==> src/rtl/dmem_arbiter_if.sv <==
// Bundle of requester-side and dmem-side signals around the data-memory arbiter.
// slave is the arbiter's view; master is the view of the requesters and dmem together.
interface dmem_arbiter_if #(
  parameter int XLEN = 32
);
  logic            req0_valid;
  logic            req0_wr;
  logic [XLEN-1:0] req0_addr;
  logic [XLEN-1:0] req0_wdata;
  logic            req0_ready;
  logic            req0_rvalid;
  logic [XLEN-1:0] req0_rdata;

  logic            req1_valid;
  logic            req1_wr;
  logic [XLEN-1:0] req1_addr;
  logic [XLEN-1:0] req1_wdata;
  logic            req1_ready;
  logic            req1_rvalid;
  logic [XLEN-1:0] req1_rdata;

  logic            mem_en;
  logic            mem_wr;
  logic [XLEN-1:0] mem_addr;
  logic [XLEN-1:0] mem_wdata;
  logic [XLEN-1:0] mem_rdata;
  logic            busy;

  modport slave (
    input  req0_valid, req0_wr, req0_addr, req0_wdata,
    output req0_ready, req0_rvalid, req0_rdata,
    input  req1_valid, req1_wr, req1_addr, req1_wdata,
    output req1_ready, req1_rvalid, req1_rdata,
    output mem_en, mem_wr, mem_addr, mem_wdata,
    input  mem_rdata,
    output busy
  );

  modport master (
    output req0_valid, req0_wr, req0_addr, req0_wdata,
    input  req0_ready, req0_rvalid, req0_rdata,
    output req1_valid, req1_wr, req1_addr, req1_wdata,
    input  req1_ready, req1_rvalid, req1_rdata,
    input  mem_en, mem_wr, mem_addr, mem_wdata,
    output mem_rdata,
    input  busy
  );
endinterface

==> src/rtl/dmem_arbiter.sv <==
// Round-robin arbiter sharing one data-memory port between the MEM stage (port 0)
// and the loader/debug port (port 1); read responses are steered back after MEM_LAT cycles.
module dmem_arbiter #(
  parameter int XLEN    = 32,
  parameter int MEM_LAT = 1
) (
  input logic           clk,
  input logic           rst_n,
  dmem_arbiter_if.slave bus
);

  logic               last_grant;
  logic               grant0;
  logic               grant1;
  logic               rd_accept;
  logic [MEM_LAT-1:0] trk_vld;
  logic [MEM_LAT-1:0] trk_own;

  // last_grant == 1 means port 1 won most recently, so port 0 wins the next tie.
  always_comb begin
    grant0 = 1'b0;
    grant1 = 1'b0;
    if (rst_n) begin
      if (bus.req0_valid && bus.req1_valid) begin
        grant0 = last_grant;
        grant1 = !last_grant;
      end else begin
        grant0 = bus.req0_valid;
        grant1 = bus.req1_valid;
      end
    end
  end

  assign bus.req0_ready = grant0;
  assign bus.req1_ready = grant1;
  assign bus.mem_en     = grant0 | grant1;
  assign bus.mem_wr     = (grant0 & bus.req0_wr) | (grant1 & bus.req1_wr);
  assign bus.mem_addr   = grant1 ? bus.req1_addr  : bus.req0_addr;
  assign bus.mem_wdata  = grant1 ? bus.req1_wdata : bus.req0_wdata;

  assign rd_accept = (grant0 & ~bus.req0_wr) | (grant1 & ~bus.req1_wr);

  // Tracking pipe: bit 0 is loaded on the accept edge, bit MEM_LAT-1 is the response cycle.
  always_ff @(posedge clk or negedge rst_n) begin
    if (!rst_n) begin
      last_grant <= 1'b1;
      trk_vld    <= '0;
      trk_own    <= '0;
    end else begin
      trk_vld <= (MEM_LAT)'({trk_vld, rd_accept});
      trk_own <= (MEM_LAT)'({trk_own, grant1});
      if (grant0 || grant1) begin
        last_grant <= grant1;
      end
    end
  end

  assign bus.req0_rvalid = trk_vld[MEM_LAT-1] & ~trk_own[MEM_LAT-1];
  assign bus.req1_rvalid = trk_vld[MEM_LAT-1] &  trk_own[MEM_LAT-1];
  assign bus.req0_rdata  = bus.mem_rdata;
  assign bus.req1_rdata  = bus.mem_rdata;
  assign bus.busy        = |trk_vld;

endmodule

==> src/flat_wrapper.sv <==
// flat-port wrapper written by rule: the top's interface ports become plain ports
module dmem_arbiter_flat 
#(
  parameter int XLEN    = 32,
  parameter int MEM_LAT = 1
)
  (clk, rst_n, bus_req0_valid, bus_req0_wr, bus_req0_addr, bus_req0_wdata, bus_req0_ready, bus_req0_rvalid, bus_req0_rdata, bus_req1_valid, bus_req1_wr, bus_req1_addr, bus_req1_wdata, bus_req1_ready, bus_req1_rvalid, bus_req1_rdata, bus_mem_en, bus_mem_wr, bus_mem_addr, bus_mem_wdata, bus_mem_rdata, bus_busy);
  dmem_arbiter_if #(.XLEN(XLEN)) bus_i ();
  input logic clk;
  input logic rst_n;
  input wire logic [$bits(bus_i.req0_valid)-1:0] bus_req0_valid;
  input wire logic [$bits(bus_i.req0_wr)-1:0] bus_req0_wr;
  input wire logic [$bits(bus_i.req0_addr)-1:0] bus_req0_addr;
  input wire logic [$bits(bus_i.req0_wdata)-1:0] bus_req0_wdata;
  output wire logic [$bits(bus_i.req0_ready)-1:0] bus_req0_ready;
  output wire logic [$bits(bus_i.req0_rvalid)-1:0] bus_req0_rvalid;
  output wire logic [$bits(bus_i.req0_rdata)-1:0] bus_req0_rdata;
  input wire logic [$bits(bus_i.req1_valid)-1:0] bus_req1_valid;
  input wire logic [$bits(bus_i.req1_wr)-1:0] bus_req1_wr;
  input wire logic [$bits(bus_i.req1_addr)-1:0] bus_req1_addr;
  input wire logic [$bits(bus_i.req1_wdata)-1:0] bus_req1_wdata;
  output wire logic [$bits(bus_i.req1_ready)-1:0] bus_req1_ready;
  output wire logic [$bits(bus_i.req1_rvalid)-1:0] bus_req1_rvalid;
  output wire logic [$bits(bus_i.req1_rdata)-1:0] bus_req1_rdata;
  output wire logic [$bits(bus_i.mem_en)-1:0] bus_mem_en;
  output wire logic [$bits(bus_i.mem_wr)-1:0] bus_mem_wr;
  output wire logic [$bits(bus_i.mem_addr)-1:0] bus_mem_addr;
  output wire logic [$bits(bus_i.mem_wdata)-1:0] bus_mem_wdata;
  input wire logic [$bits(bus_i.mem_rdata)-1:0] bus_mem_rdata;
  output wire logic [$bits(bus_i.busy)-1:0] bus_busy;
  assign bus_i.req0_valid = bus_req0_valid;
  assign bus_i.req0_wr = bus_req0_wr;
  assign bus_i.req0_addr = bus_req0_addr;
  assign bus_i.req0_wdata = bus_req0_wdata;
  assign bus_req0_ready = bus_i.req0_ready;
  assign bus_req0_rvalid = bus_i.req0_rvalid;
  assign bus_req0_rdata = bus_i.req0_rdata;
  assign bus_i.req1_valid = bus_req1_valid;
  assign bus_i.req1_wr = bus_req1_wr;
  assign bus_i.req1_addr = bus_req1_addr;
  assign bus_i.req1_wdata = bus_req1_wdata;
  assign bus_req1_ready = bus_i.req1_ready;
  assign bus_req1_rvalid = bus_i.req1_rvalid;
  assign bus_req1_rdata = bus_i.req1_rdata;
  assign bus_mem_en = bus_i.mem_en;
  assign bus_mem_wr = bus_i.mem_wr;
  assign bus_mem_addr = bus_i.mem_addr;
  assign bus_mem_wdata = bus_i.mem_wdata;
  assign bus_i.mem_rdata = bus_mem_rdata;
  assign bus_busy = bus_i.busy;
  dmem_arbiter #(.XLEN(XLEN), .MEM_LAT(MEM_LAT)) u_core (.clk(clk), .rst_n(rst_n), .bus(bus_i));
endmodule
==> config.mk <==
export PLATFORM = ihp-sg13g2
export DESIGN_NAME = dmem_arbiter_flat
export DESIGN_NICKNAME = d
export VERILOG_FILES = /design/src/rtl/dmem_arbiter_if.sv /design/src/rtl/dmem_arbiter.sv /design/src/flat_wrapper.sv
export SDC_FILE = /design/constraint.sdc
export NUM_CORES = 1
export LEC_CHECK = 0
export ABC_AREA = 1
export BUFFER_PORTS_ARGS = -buffer_cell sg13g2_buf_2
export CORE_MARGIN = 25
export CORE_UTILIZATION = 30
export CTS_CLUSTER_DIAMETER = 50
export DETAILED_ROUTE_END_ITERATION = 16
export GPL_TIMING_DRIVEN = 0
export PLACE_DENSITY = 0.81
export SYNTH_ARGS = -nofsm -noshare
export SYNTH_HDL_FRONTEND = slang
export SYNTH_SLANG_ARGS = --single-unit
==> constraint.sdc <==
create_clock -name clk -period 0.94 [get_ports clk]
set_input_delay 0.094 -clock clk [delete_from_list [all_inputs] [get_ports clk]]
set_output_delay 0.094 -clock clk [all_outputs]
set_load 0.1 [all_outputs]
; ---- Word level (Yosys, flattened, before mapping)
; Index checks and enable logic that the tools add are counted.
[op_classes]
n_addsub = 0
multipliers = 0
n_div = 0
magnitude_cmp = 0
eq_ne = 0
shift = 0
muxes = 6
n_bitwise = 12
n_reduce_logical = 3
[op_table]
columns = operator, n
row1 = $mux W32, 2
row2 = $and A1 B1 Y1, 6
row3 = $mux W1, 4
row4 = $not A1 Y1, 3
row5 = $or A1 B1 Y1, 3
row6 = $logic_and A1 B1 Y1, 1
row7 = $logic_not A1 Y1, 1
row8 = $logic_or A1 B1 Y1, 1
[totals]
ff_bits = 3
latchBits = 0
ram_bits = 0
mem_bits_ro = 0
inputBits = 166
out_inout_bits = 135
word_cells = 24
mem_count = 0

; ---- Logic depth before layout (Yosys ltp)
; Gate-level depths: netlist (run 1).
[logic_depth]
ltp_word = 5
ltp_mapped = 7
ltp_nobuf = 5

; ---- Least setup slack after synthesis (run 1)
; Ideal clock, no wire load.
[synth_timing]
path_kind = reg2out
from = register u_core.trk_vld (netlist: u_core.bus.busy)
to = output bus_req0_rvalid
arrival_time_ns = 1.186
t_required_ns = 0.846
setup_slack_ns = -0.340
path_stages_with_launch = 2
path_buffers = 0
cell_sequence = dfrbpq_1 -> nor2b_1
[synth_between]
elab_chain_len = 1
[synth_lines]
columns = item, line_no
row1 = from (decl), dmem_arbiter.sv:16  ; logic [MEM_LAT-1:0] trk_vld;
row2 = from (signal assigned), dmem_arbiter.sv:50  ; trk_vld <= (MEM_LAT)'({trk_vld, rd_accept});
row3 = $and A1 B1 Y1, dmem_arbiter.sv:58  ; assign bus.req0_rvalid = trk_vld[MEM_LAT-1] & ~trk_own[MEM_LAT-1];
row4 = to (decl), flat_wrapper.sv:16  ; output wire logic [$bits(bus_i.req0_rvalid)-1:0] bus_req0_rvalid;
; Every way passes these cells.

; ---- Final worst setup path (run 1)
[layout_timing]
from = register u_core.last_grant
to = output bus_mem_addr[10]
[layout_between]
elab_chain_len = 4
[layout_lines]
columns = item, line_no
row1 = from (decl), dmem_arbiter.sv:12  ; logic last_grant;
row2 = from (signal assigned), dmem_arbiter.sv:53  ; last_grant <= grant1;
row3 = $logic_not A1 Y1, dmem_arbiter.sv:26  ; grant1 = !last_grant;
row4 = $mux W1, dmem_arbiter.sv:24  ; if (bus.req0_valid && bus.req1_valid) begin
row5 = $mux W1, dmem_arbiter.sv:23  ; if (rst_n) begin
row6 = $mux W32, dmem_arbiter.sv:38  ; assign bus.mem_addr = grant1 ? bus.req1_addr : bus.req0_addr;
row7 = to (decl), flat_wrapper.sv:27  ; output wire logic [$bits(bus_i.mem_addr)-1:0] bus_mem_addr;
; Every way passes these cells.

==> results of run 1 <==
Yosys cell counts:
master,count
nand2_2,3
dfrbpq_1,3
inv_1,7
inv_2,1
nor2b_1,1
buf_1,68
nand2_1,136
buf_8,8
nand3_1,69
buf_2,9
cells by family after synthesis:
kind of cell / count (synthesis)
buffers and inverters: 93
and+or+nand+nor: 209
DFF: 3
worst max-delay path by stage:
| stage | from | to | slack (ns) | depth (start not counted) |
|---|---|---|---|---|
| 2_1_floorplan | u_core.bus.busy | bus_req0_rvalid | -0.08 | 1 |
| 3_3_place_gp | rst_n | bus_mem_addr[18] | -0.11 | 8 |
| 3_5_place_dp | u_core.last_grant | bus_mem_addr[24] | -0.50 | 10 |
| 4_1_cts | u_core.last_grant | bus_mem_addr[27] | -0.18 | 10 |
| 5_1_grt | u_core.last_grant | bus_mem_addr[10] | -0.26 | 9 |
| 6_report | u_core.last_grant | bus_mem_addr[10] | -0.23 | 9 |
layout make-up:
type / count / area, µm²
clock buffer: 3 / 43.5
buffer: 82 / 893
sequential: 3 / 149
clock inverter: 1 / 5.44
fill: 222 / 675
multi-input combinational: 209 / 2100
inverter: 8 / 65.3
timing repair buffer: 317 / 4470
power by group through the flow:
stage / clock (mW) / combinational, mW / sequential (mW)
global placement: 0 / 2.28 / 0.191
global route: 0.182 / 3.25 / 0.192
finish: 0.172 / 3.17 / 0.191
CTS: 0.163 / 3.02 / 0.191
floorplan: 0 / 1.73 / 0.201
detailed placement: 0 / 2.33 / 0.191
registers in the layout, summed over array words and instances (netlist names):
| register | cells |
|---|---|
| u_core.bus.busy | 1 |
| u_core.last_grant | 1 |
| u_core.trk_own | 1 |
worst max-delay path, stage by stage (launching register included):
cell and delay (ns):
dfrbpq_2 0.19, inv_2 0.03, nand2_2 0.05, buf_8 0.10
buf_16 0.07, buf_16 0.07, buf_1 0.07, nand3_1 0.14
nand2_2 0.08, buf_8 0.12
per-layer routing:
| metal | wire [µm] | vias to the layer above |
|---|---|---|
| Metal5 | 5 | - |
| Metal2 | 12300 | 1652 |
| Metal4 | 1600 | 2 |
| Metal1 | - | 1536 |
| Metal3 | 8980 | 197 |
what timing repair did:
action / 4_1_cts / 5_1_grt
resized for setup: 265 / 28
setup buffers: 15 / 13
endpoints found under the setup margin: 68 / 67
pin swaps: 32 / 17
==> flow_summary_export.csv, run 1 <==
group,metric,value,unit
status,status,"complete, but fails checks",
status,violations,"setup timing",
timing,whs,0.139,ns
clock_network,cts_buffers,3,
synth,synthesis.area,2610,µm²
global_routing,grt_max_degree,9,
timing,hold_viol,0,
global_routing,antenna_found_initial,0,
hold_path,min_to,"u_core.bus.busy",
power,pwr-share-comb,0.897,
power,p_int,1.48,mW
global_routing,globalRouteTotalUtil,0.133,
critical_path,crit_required,0.85,ns
critical_path,r2r-start,"u_core.last_grant",
route,ant_nets,0,
synth,synth-simple-area-share,0.634,
floorplanning,taps,0,
global_routing,grt_pass1_vias,3183,
layout,fin_cells,623,
timing,fin_crit_sh,1.24,
global_routing,grt-ovfl-total,0,
clock_network,cts_hold_repair.buffers,0,
critical_path,rr_endpoint,"u_core.trk_own",
critical_path,crit_arrival,1.07,ns
global_routing,busiest_layer,"Metal2",
hold_path,hold_depth,4,
timing,final.setup.tns,-10.20,ns
route,drc,0,
route,num_vias,3387,
clock_network,cts_sinks,3,
critical_path,cp-start-kind,"flip-flop",
synth,synth_nets,471,
power,powerDensity,457,nW/µm²
power,swShare,0.581,
power,power.switching,2.05,mW
critical_path,path_class,"flip-flop to primary output",
synth,synth-seq-cells,3,
floorplanning,dieHeight,143,µm
placed_design,dp_slack,-0.504,ns
route,wirelength,22900,µm
power,cellLeakagePower,178,nW
timing,worstMarginPinSlew,0.234,ns
floorplanning,die-width,143,µm
synth,yosysTopAreaCell,"nand2_1",
route,vias_per_cell,5.44,
clock_network,cts_tree,"built",
power,power.total,3.53,mW
route,dr.pass1.iters,4,
global_routing,use_metal3,0.180,
route,drt_iter0_drc,369,
timing,fmaxAchievable,0.855,GHz
synth,synthXorXnorAreaFrac,0,
synth,yosys_warnings,1,
timing,grt_setup_unrepaired,"true",
hold_path,holdCritStartpoint,"bus_req1_wr",
floorplanning,core_area,8400,µm²
power,ir_drop,5.68,mV
floorplanning,initial_utilization,0.311,
clock_network,clkTransAtPathRegs,0.03,ns
layout,final_nets,790,
synth,synth_cells,305,
critical_path,worstPathMaxFanout,7,
synth,yosys.area.top_type_share,0.378,
critical_path,end_kind,"primary output",
critical_path,regToRegSetupSlack,0.07,ns
layout,drive_gt1_frac,0.727,
power,p_clk_frac,0.049,
synth,synth_cell_type_count,10,
timing,fin_ws,-0.229,ns
synth,synth_compound_area_frac,0,
floorplanning,io-pin-count,301,
layout,syn_to_final_growth,196,%
placed_design,place.gp.congestion,0.603,
clock_network,h-tree-depth,1,
global_routing,grt_pass1_wl,28300,µm
layout,final_common_cell,"buf_2",
placed_design,placedCellCount,594,
layout,diodes,0,
layout,mostFrequentLayoutCells,"216 x buf_2, 126 x nand2_2, 81 x buf_1",
timing,post-route-min-period,1.17,ns
timing,setup_viol,66,
floorplanning,rows,24,
clock_network,ctsLongestPathBuffers,2,
timing,skew,0.00182,ns
power,seq_power_share,0.054,
timing,drv_fanout,0,
clock_network,ctsRootBufferMaster,"buf_4",
clock_network,clock_latency,0.15,ns
synth,muxShareOfSynthArea,0,
global_routing,grtUsagemetal4,0.0126,
job,maxCapViolCount,0,
placed_design,port_buffers,268,
placed_design,dpl_cell_area,5440,µm²
timing,relSlewSlack,0.906,
synth,syn_avg_cell_area,8.56,µm²
hold_path,hold_class,"input pin to flip-flop",
synth,synth_comb_area_leader,"simple AND/OR/NAND/NOR gates",
placed_design,hpwl,15600,µm
synth,yosysSeqAreaShare,0.0563,
synth,synth.area.top_cells,"nand2_1 38%, nand3_1 24%, buf_1 19%",
layout,final_cell_area,7730,µm²
layout,utilization,0.920,
floorplanning,die_area,20500,µm²
critical_path,reg2reg_depth,9,
global_routing,gr-usage-metal2,0.362,
route,routedWlPerCell,36.7,µm
timing,slew_violations,0,
Power figures use the tool's default switching activity.
==> run 2: changes to the inputs <==
BUFFER_PORTS_ARGS = not set   (was -buffer_cell sg13g2_buf_2)
CORE_UTILIZATION = 45   (was 30)
DONT_BUFFER_PORTS = 1   (was not set)
PLACE_DENSITY = 0.57   (was 0.81)
==> flow_summary_export.csv, run 2 (synthesis results as in run 1) <==
group,metric,value,unit
route,routedWlPerCell,42.4,µm
layout,fin_cells,337,
timing,fmaxAchievable,0.831,GHz
clock_network,cts_sinks,3,
floorplanning,initial_utilization,0.482,
clock_network,clkTransAtPathRegs,0.03,ns
timing,setup_viol,67,
layout,drive_gt1_frac,0.472,
critical_path,r2r-start,"u_core.last_grant",
layout,utilization,0.726,
timing,skew,0.00249,ns
status,status,"complete, but fails checks",
clock_network,cts_tree,"built",
layout,mostFrequentLayoutCells,"113 x nand2_2, 78 x buf_1, 69 x nand3_1",
floorplanning,die-width,126,µm
route,num_vias,1867,
clock_network,cts_buffers,3,
timing,fin_crit_sh,1.28,
placed_design,place.gp.congestion,0.655,
global_routing,globalRouteTotalUtil,0.113,
critical_path,critical_path.cell_chain,"inv_2 > nand2_2 > nand2_2 > buf_8 > buf_16 > buf_8 > buf_16 > nand2_2 > nand2_2",
critical_path,reg2reg_depth,9,
route,wirelength,14300,µm
floorplanning,io-pin-count,301,
layout,layout.area.seq,151,µm²
timing,fin_ws,-0.263,ns
hold_path,hold_class,"input pin to asynchronous set/reset pin",
power,ir_drop,13.2,mV
route,ant_nets,0,
placed_design,hpwl,12800,µm
global_routing,grt-ovfl-total,0,
layout,fillCellCount,267,
global_routing,grt_pass1_wl,18300,µm
floorplanning,dieHeight,126,µm
critical_path,max_stage_delay,0.27,ns
layout,multi_input_area,2060,µm²
clock_network,ctsLongestPathBuffers,2,
status,violations,"setup timing",
timing,worstMarginPinSlew,0.595,ns
layout,diodes,0,
layout,final_common_cell,"nand2_2",
critical_path,critPathSlowestCell,"nand2_2",
timing,whs,0.0337,ns
global_routing,grt_max_degree,9,
critical_path,worstPathMaxFanout,8,
clock_network,h-tree-depth,1,
timing,relSlewSlack,0.763,
clock_network,clock_latency,0.15,ns
clock_network,ctsRootBufferMaster,"buf_4",
power,power.total,2.50,mW
critical_path,crit_required,0.85,ns
job,maxCapViolCount,0,
placed_design,port_buffers,0,
timing,hold_viol,0,
route,drt_iter0_drc,123,
timing,slew_violations,0,
power,powerDensity,637,nW/µm²
route,drc,0,
layout,final_nets,504,
placed_design,dp_slack,-0.453,ns
critical_path,crit_arrival,1.11,ns
clock_network,cts_hold_repair.buffers,0,
timing,grt_setup_unrepaired,"true",
floorplanning,rows,19,
floorplanning,die_area,15900,µm²
power,cellLeakagePower,137,nW
critical_path,end_kind,"primary output",
layout,syn_to_final_growth,50.6,%
placed_design,placedCellCount,326,
route,dr.pass1.iters,4,
critical_path,cp_common_cell,"nand2_2",
timing,drv_fanout,0,
critical_path,crit_start,"u_core.last_grant",
critical_path,cp-start-kind,"flip-flop",
global_routing,antenna_found_initial,0,
floorplanning,core_area,5410,µm²
critical_path,path_class,"flip-flop to primary output",
floorplanning,taps,0,
global_routing,grt_pass1_vias,1941,
route,vias_per_cell,5.54,
timing,post-route-min-period,1.20,ns
-- run 2: final timing paths --
| path | end | slack, ns |
|---|---|---|
| worst max-delay path | bus_mem_wdata[21] | -0.26 |
| worst min-delay path | u_core.trk_own | 0.03 |
| worst max register to register | u_core.trk_own | 0.06 |
| worst min register to register | u_core.last_grant | 0.38 |
| max in group asynchronous | u_core.last_grant | 0.88 |
| min in group clk | u_core.bus.busy | 0.09 |
-- run 2: critical path, delay by kind of cell (launching register included) --
kind | cells | cell delay (ns)
AND/OR/NAND/NOR | 4 | 0.41
buffers and inverters | 5 | 0.36
flip-flops | 1 | 0.19
-- run 2: routing by layer --
layer	routed length, µm	track usage	vias up
Metal1	-	-	965
Metal2	7540	0.274	872
Metal3	6530	0.185	30
Metal4	228	0.00146	0
Metal5	0	0	-
-- run 2: area by class of cell --
cell class | count | area share
clock inverter | 1 | 0.00138
multi-input combinational | 209 | 0.523
timing repair buffer | 29 | 0.186
clock buffer | 3 | 0.0111
buffer | 84 | 0.218
inverter | 8 | 0.0212
sequential | 3 | 0.0383
-- run 2: per-stage QoR --
| stage | cell area (µm²) | setup TNS, ns |
|---|---|---|
| final | 3930 | -14.69 |
| after global routing | 3930 | -18.29 |
| after CTS | 3820 | -15.68 |
| after detailed placement | 3010 | -22.47 |
| after global placement | 2850 | -1.78 |
| after floorplan | 2850 | -0.0835 |
-- run 2: what timing repair did --
item	4_1_cts	5_1_grt
setup endpoints to repair	70	68
endpoints found under the hold margin	0	0
setup buffers	7	3
gates resized for setup	107	13
pin swaps	38	9
-- run 2: report_power, final --
group | total, mW | internal [mW] | switching (mW)
registers | 0.204 | 0.188 | 0.0156
clock network | 0.166 | 0.119 | 0.0467
logic | 2.13 | 0.436 | 1.70
total | 2.50 | 0.743 | 1.76
==> run 3: changes to the inputs <==
GPL_TIMING_DRIVEN = not set   (was 0)
SLEW_MARGIN = 20   (was not set)
==> flow_summary_export.csv, run 3 (synthesis results as in run 1) <==
group,metric,value,unit
floorplanning,core_area,5410,µm²
floorplanning,initial_utilization,0.482,
timing,fin_ws,-0.216,ns
clock_network,ctsRootBufferMaster,"buf_4",
floorplanning,rows,19,
layout,final_common_cell,"nand2_2",
layout,final_nets,509,
clock_network,ctsLongestPathBuffers,2,
critical_path,worstPathMaxFanout,4,
timing,grt_setup_unrepaired,"true",
clock_network,cts_sinks,3,
global_routing,grt-ovfl-total,0,
floorplanning,die_area,15900,µm²
placed_design,dp_slack,-0.155,ns
global_routing,grt_max_degree,9,
timing,fin_crit_sh,1.23,
placed_design,placedCellCount,329,
critical_path,crit_required,0.85,ns
timing,slew_violations,0,
critical_path,path_class,"flip-flop to primary output",
floorplanning,taps,0,
timing,hold_viol,0,
status,status,"complete, but fails checks",
layout,mostFrequentLayoutCells,"110 x nand2_2, 82 x buf_8, 69 x nand3_1",
critical_path,crit_buf_inv,5,
power,p_int,1.13,mW
route,wirelength,14900,µm
layout,layout.area.seq,147,µm²
critical_path,path_depth,9,
power,cellLeakagePower,118,nW
global_routing,grt_pass1_wl,18100,µm
timing,whs,0.0364,ns
power,swShare,0.547,
floorplanning,dieHeight,126,µm
critical_path,cp_common_cell,"nand2_2",
critical_path,crit_arrival,1.06,ns
status,violations,"setup timing",
power,powerDensity,502,nW/µm²
critical_path,critical-path-top-delay-family,"buffers and inverters",
clock_network,clock_latency,0.15,ns
critical_path,max_stage_delay,0.18,ns
route,routedWlPerCell,43.6,µm
global_routing,globalRouteTotalUtil,0.109,
layout,syn_to_final_growth,90.5,%
power,ir_drop,7.15,mV
timing,post-route-min-period,1.16,ns
route,drc,0,
placed_design,place.gp.congestion,0.619,
timing,relSlewSlack,0.913,
clock_network,cts_buffers,3,
floorplanning,die-width,126,µm
layout,drive_gt1_frac,0.649,
layout,multi_input_area,2050,µm²
clock_network,cts_tree,"built",
layout,fillCellCount,138,
route,num_vias,2178,
hold_path,hold_class,"input pin to asynchronous set/reset pin",
clock_network,clkTransAtPathRegs,0.03,ns
power,pwr-share-comb,0.859,
timing,worstMarginPinSlew,0.218,ns
route,vias_per_cell,6.37,
timing,drv_fanout,0,
critical_path,end_kind,"primary output",
power,power.switching,1.37,mW
clock_network,h-tree-depth,1,
critical_path,critPathSlowestCell,"dfrbpq_1",
route,ant_nets,0,
layout,diodes,0,
route,drt_iter0_drc,197,
placed_design,hpwl,11100,µm
global_routing,antenna_found_initial,0,
power,seq_power_share,0.076,
critical_path,reg2reg_depth,6,
floorplanning,io-pin-count,301,
placed_design,port_buffers,0,
critical_path,cp-start-kind,"flip-flop",
power,power.total,2.50,mW
route,dr.pass1.iters,4,
power,p_clk_frac,0.065,
layout,fin_cells,342,
global_routing,grt_pass1_vias,2032,
timing,skew,0.000484,ns
critical_path,critical_path.cell_chain,"inv_2 > nand2_2 > nand2_2 > buf_8 > buf_16 > buf_1 > nand2_2 > nand2_2 > buf_8",
timing,setup_viol,66,
timing,fmaxAchievable,0.865,GHz
timing,final.setup.tns,-10.09,ns
job,maxCapViolCount,0,
[run 3: changes by cell type in the layout (fill, tap and decap cells not counted), moves of 2 or more]
cell,delta
buf_1,-64
buf_16,-2
buf_2,+2
buf_8,+69
dfrbpq_1,+2
dfrbpq_2,-2
nand2_1,+3
nand2_2,-3
[run 3: cell type report]
class / count / area share
clock buffer: 3 / 0.00875
clock inverter: 1 / 0.00109
inverter: 8 / 0.0102
sequential: 3 / 0.0295
multi-input combinational: 209 / 0.411
timing repair buffer: 118 / 0.539
[run 3: worst paths after layout]
path / from / slack (ns) / to
min reg2reg: u_core.last_grant / 0.47 / u_core.last_grant
max in group asynchronous: rst_n / 0.88 / u_core.last_grant
min: rst_n / 0.04 / u_core.trk_own
max reg2reg: u_core.last_grant / 0.13 / u_core.trk_own
max: u_core.last_grant / -0.22 / bus_mem_wdata[1]
min in group clk: bus_req0_wr / 0.08 / u_core.bus.busy
[run 3: metal layers]
metal	GRT usage	share of wire	routed length, µm	vias up
Metal5	0	0	0	-
Metal4	0.00439	0.079	1180	0
Metal3	0.159	0.40	5920	140
Metal2	0.289	0.52	7810	1065
Metal1	-	-	-	973
[run 3: worst reg2reg max path, stage delays in order (launching register included)]
cell and delay, ns:
dfrbpq_1 0.18, inv_2 0.03, nand2_2 0.10, nand2_2 0.10, buf_4 0.14, buf_8 0.09, inv_2 0.05
[run 3: power groups by stage]
stage | combinational (mW) | clock (mW) | sequential (mW)
6_report | 2.14 | 0.163 | 0.190
5_1_grt | 2.21 | 0.173 | 0.191
4_1_cts | 2.03 | 0.162 | 0.190
3_5_place_dp | 1.89 | 0 | 0.191
3_3_place_gp | 1.87 | 0 | 0.191
2_1_floorplan | 1.73 | 0 | 0.201
[run 3: through the flow]
| stage | utilization | instance area, µm² |
|---|---|---|
| 3_3_place_gp | 0.776 | 4200 |
| 2_1_floorplan | - | 2850 |
| 6_report | 0.919 | 4980 |
| 3_5_place_dp | 0.778 | 4210 |
| 4_1_cts | 0.870 | 4710 |
| 5_1_grt | 0.919 | 4980 |
[run 3: repair_timing]
action                     in CTS  in global routing
hold buffers                    0                  0
setup buffers                   6                  5
resized for setup              68                 31
gates cloned                    0                  0
setup endpoints to repair      66                 67
pin swaps                      41                 23
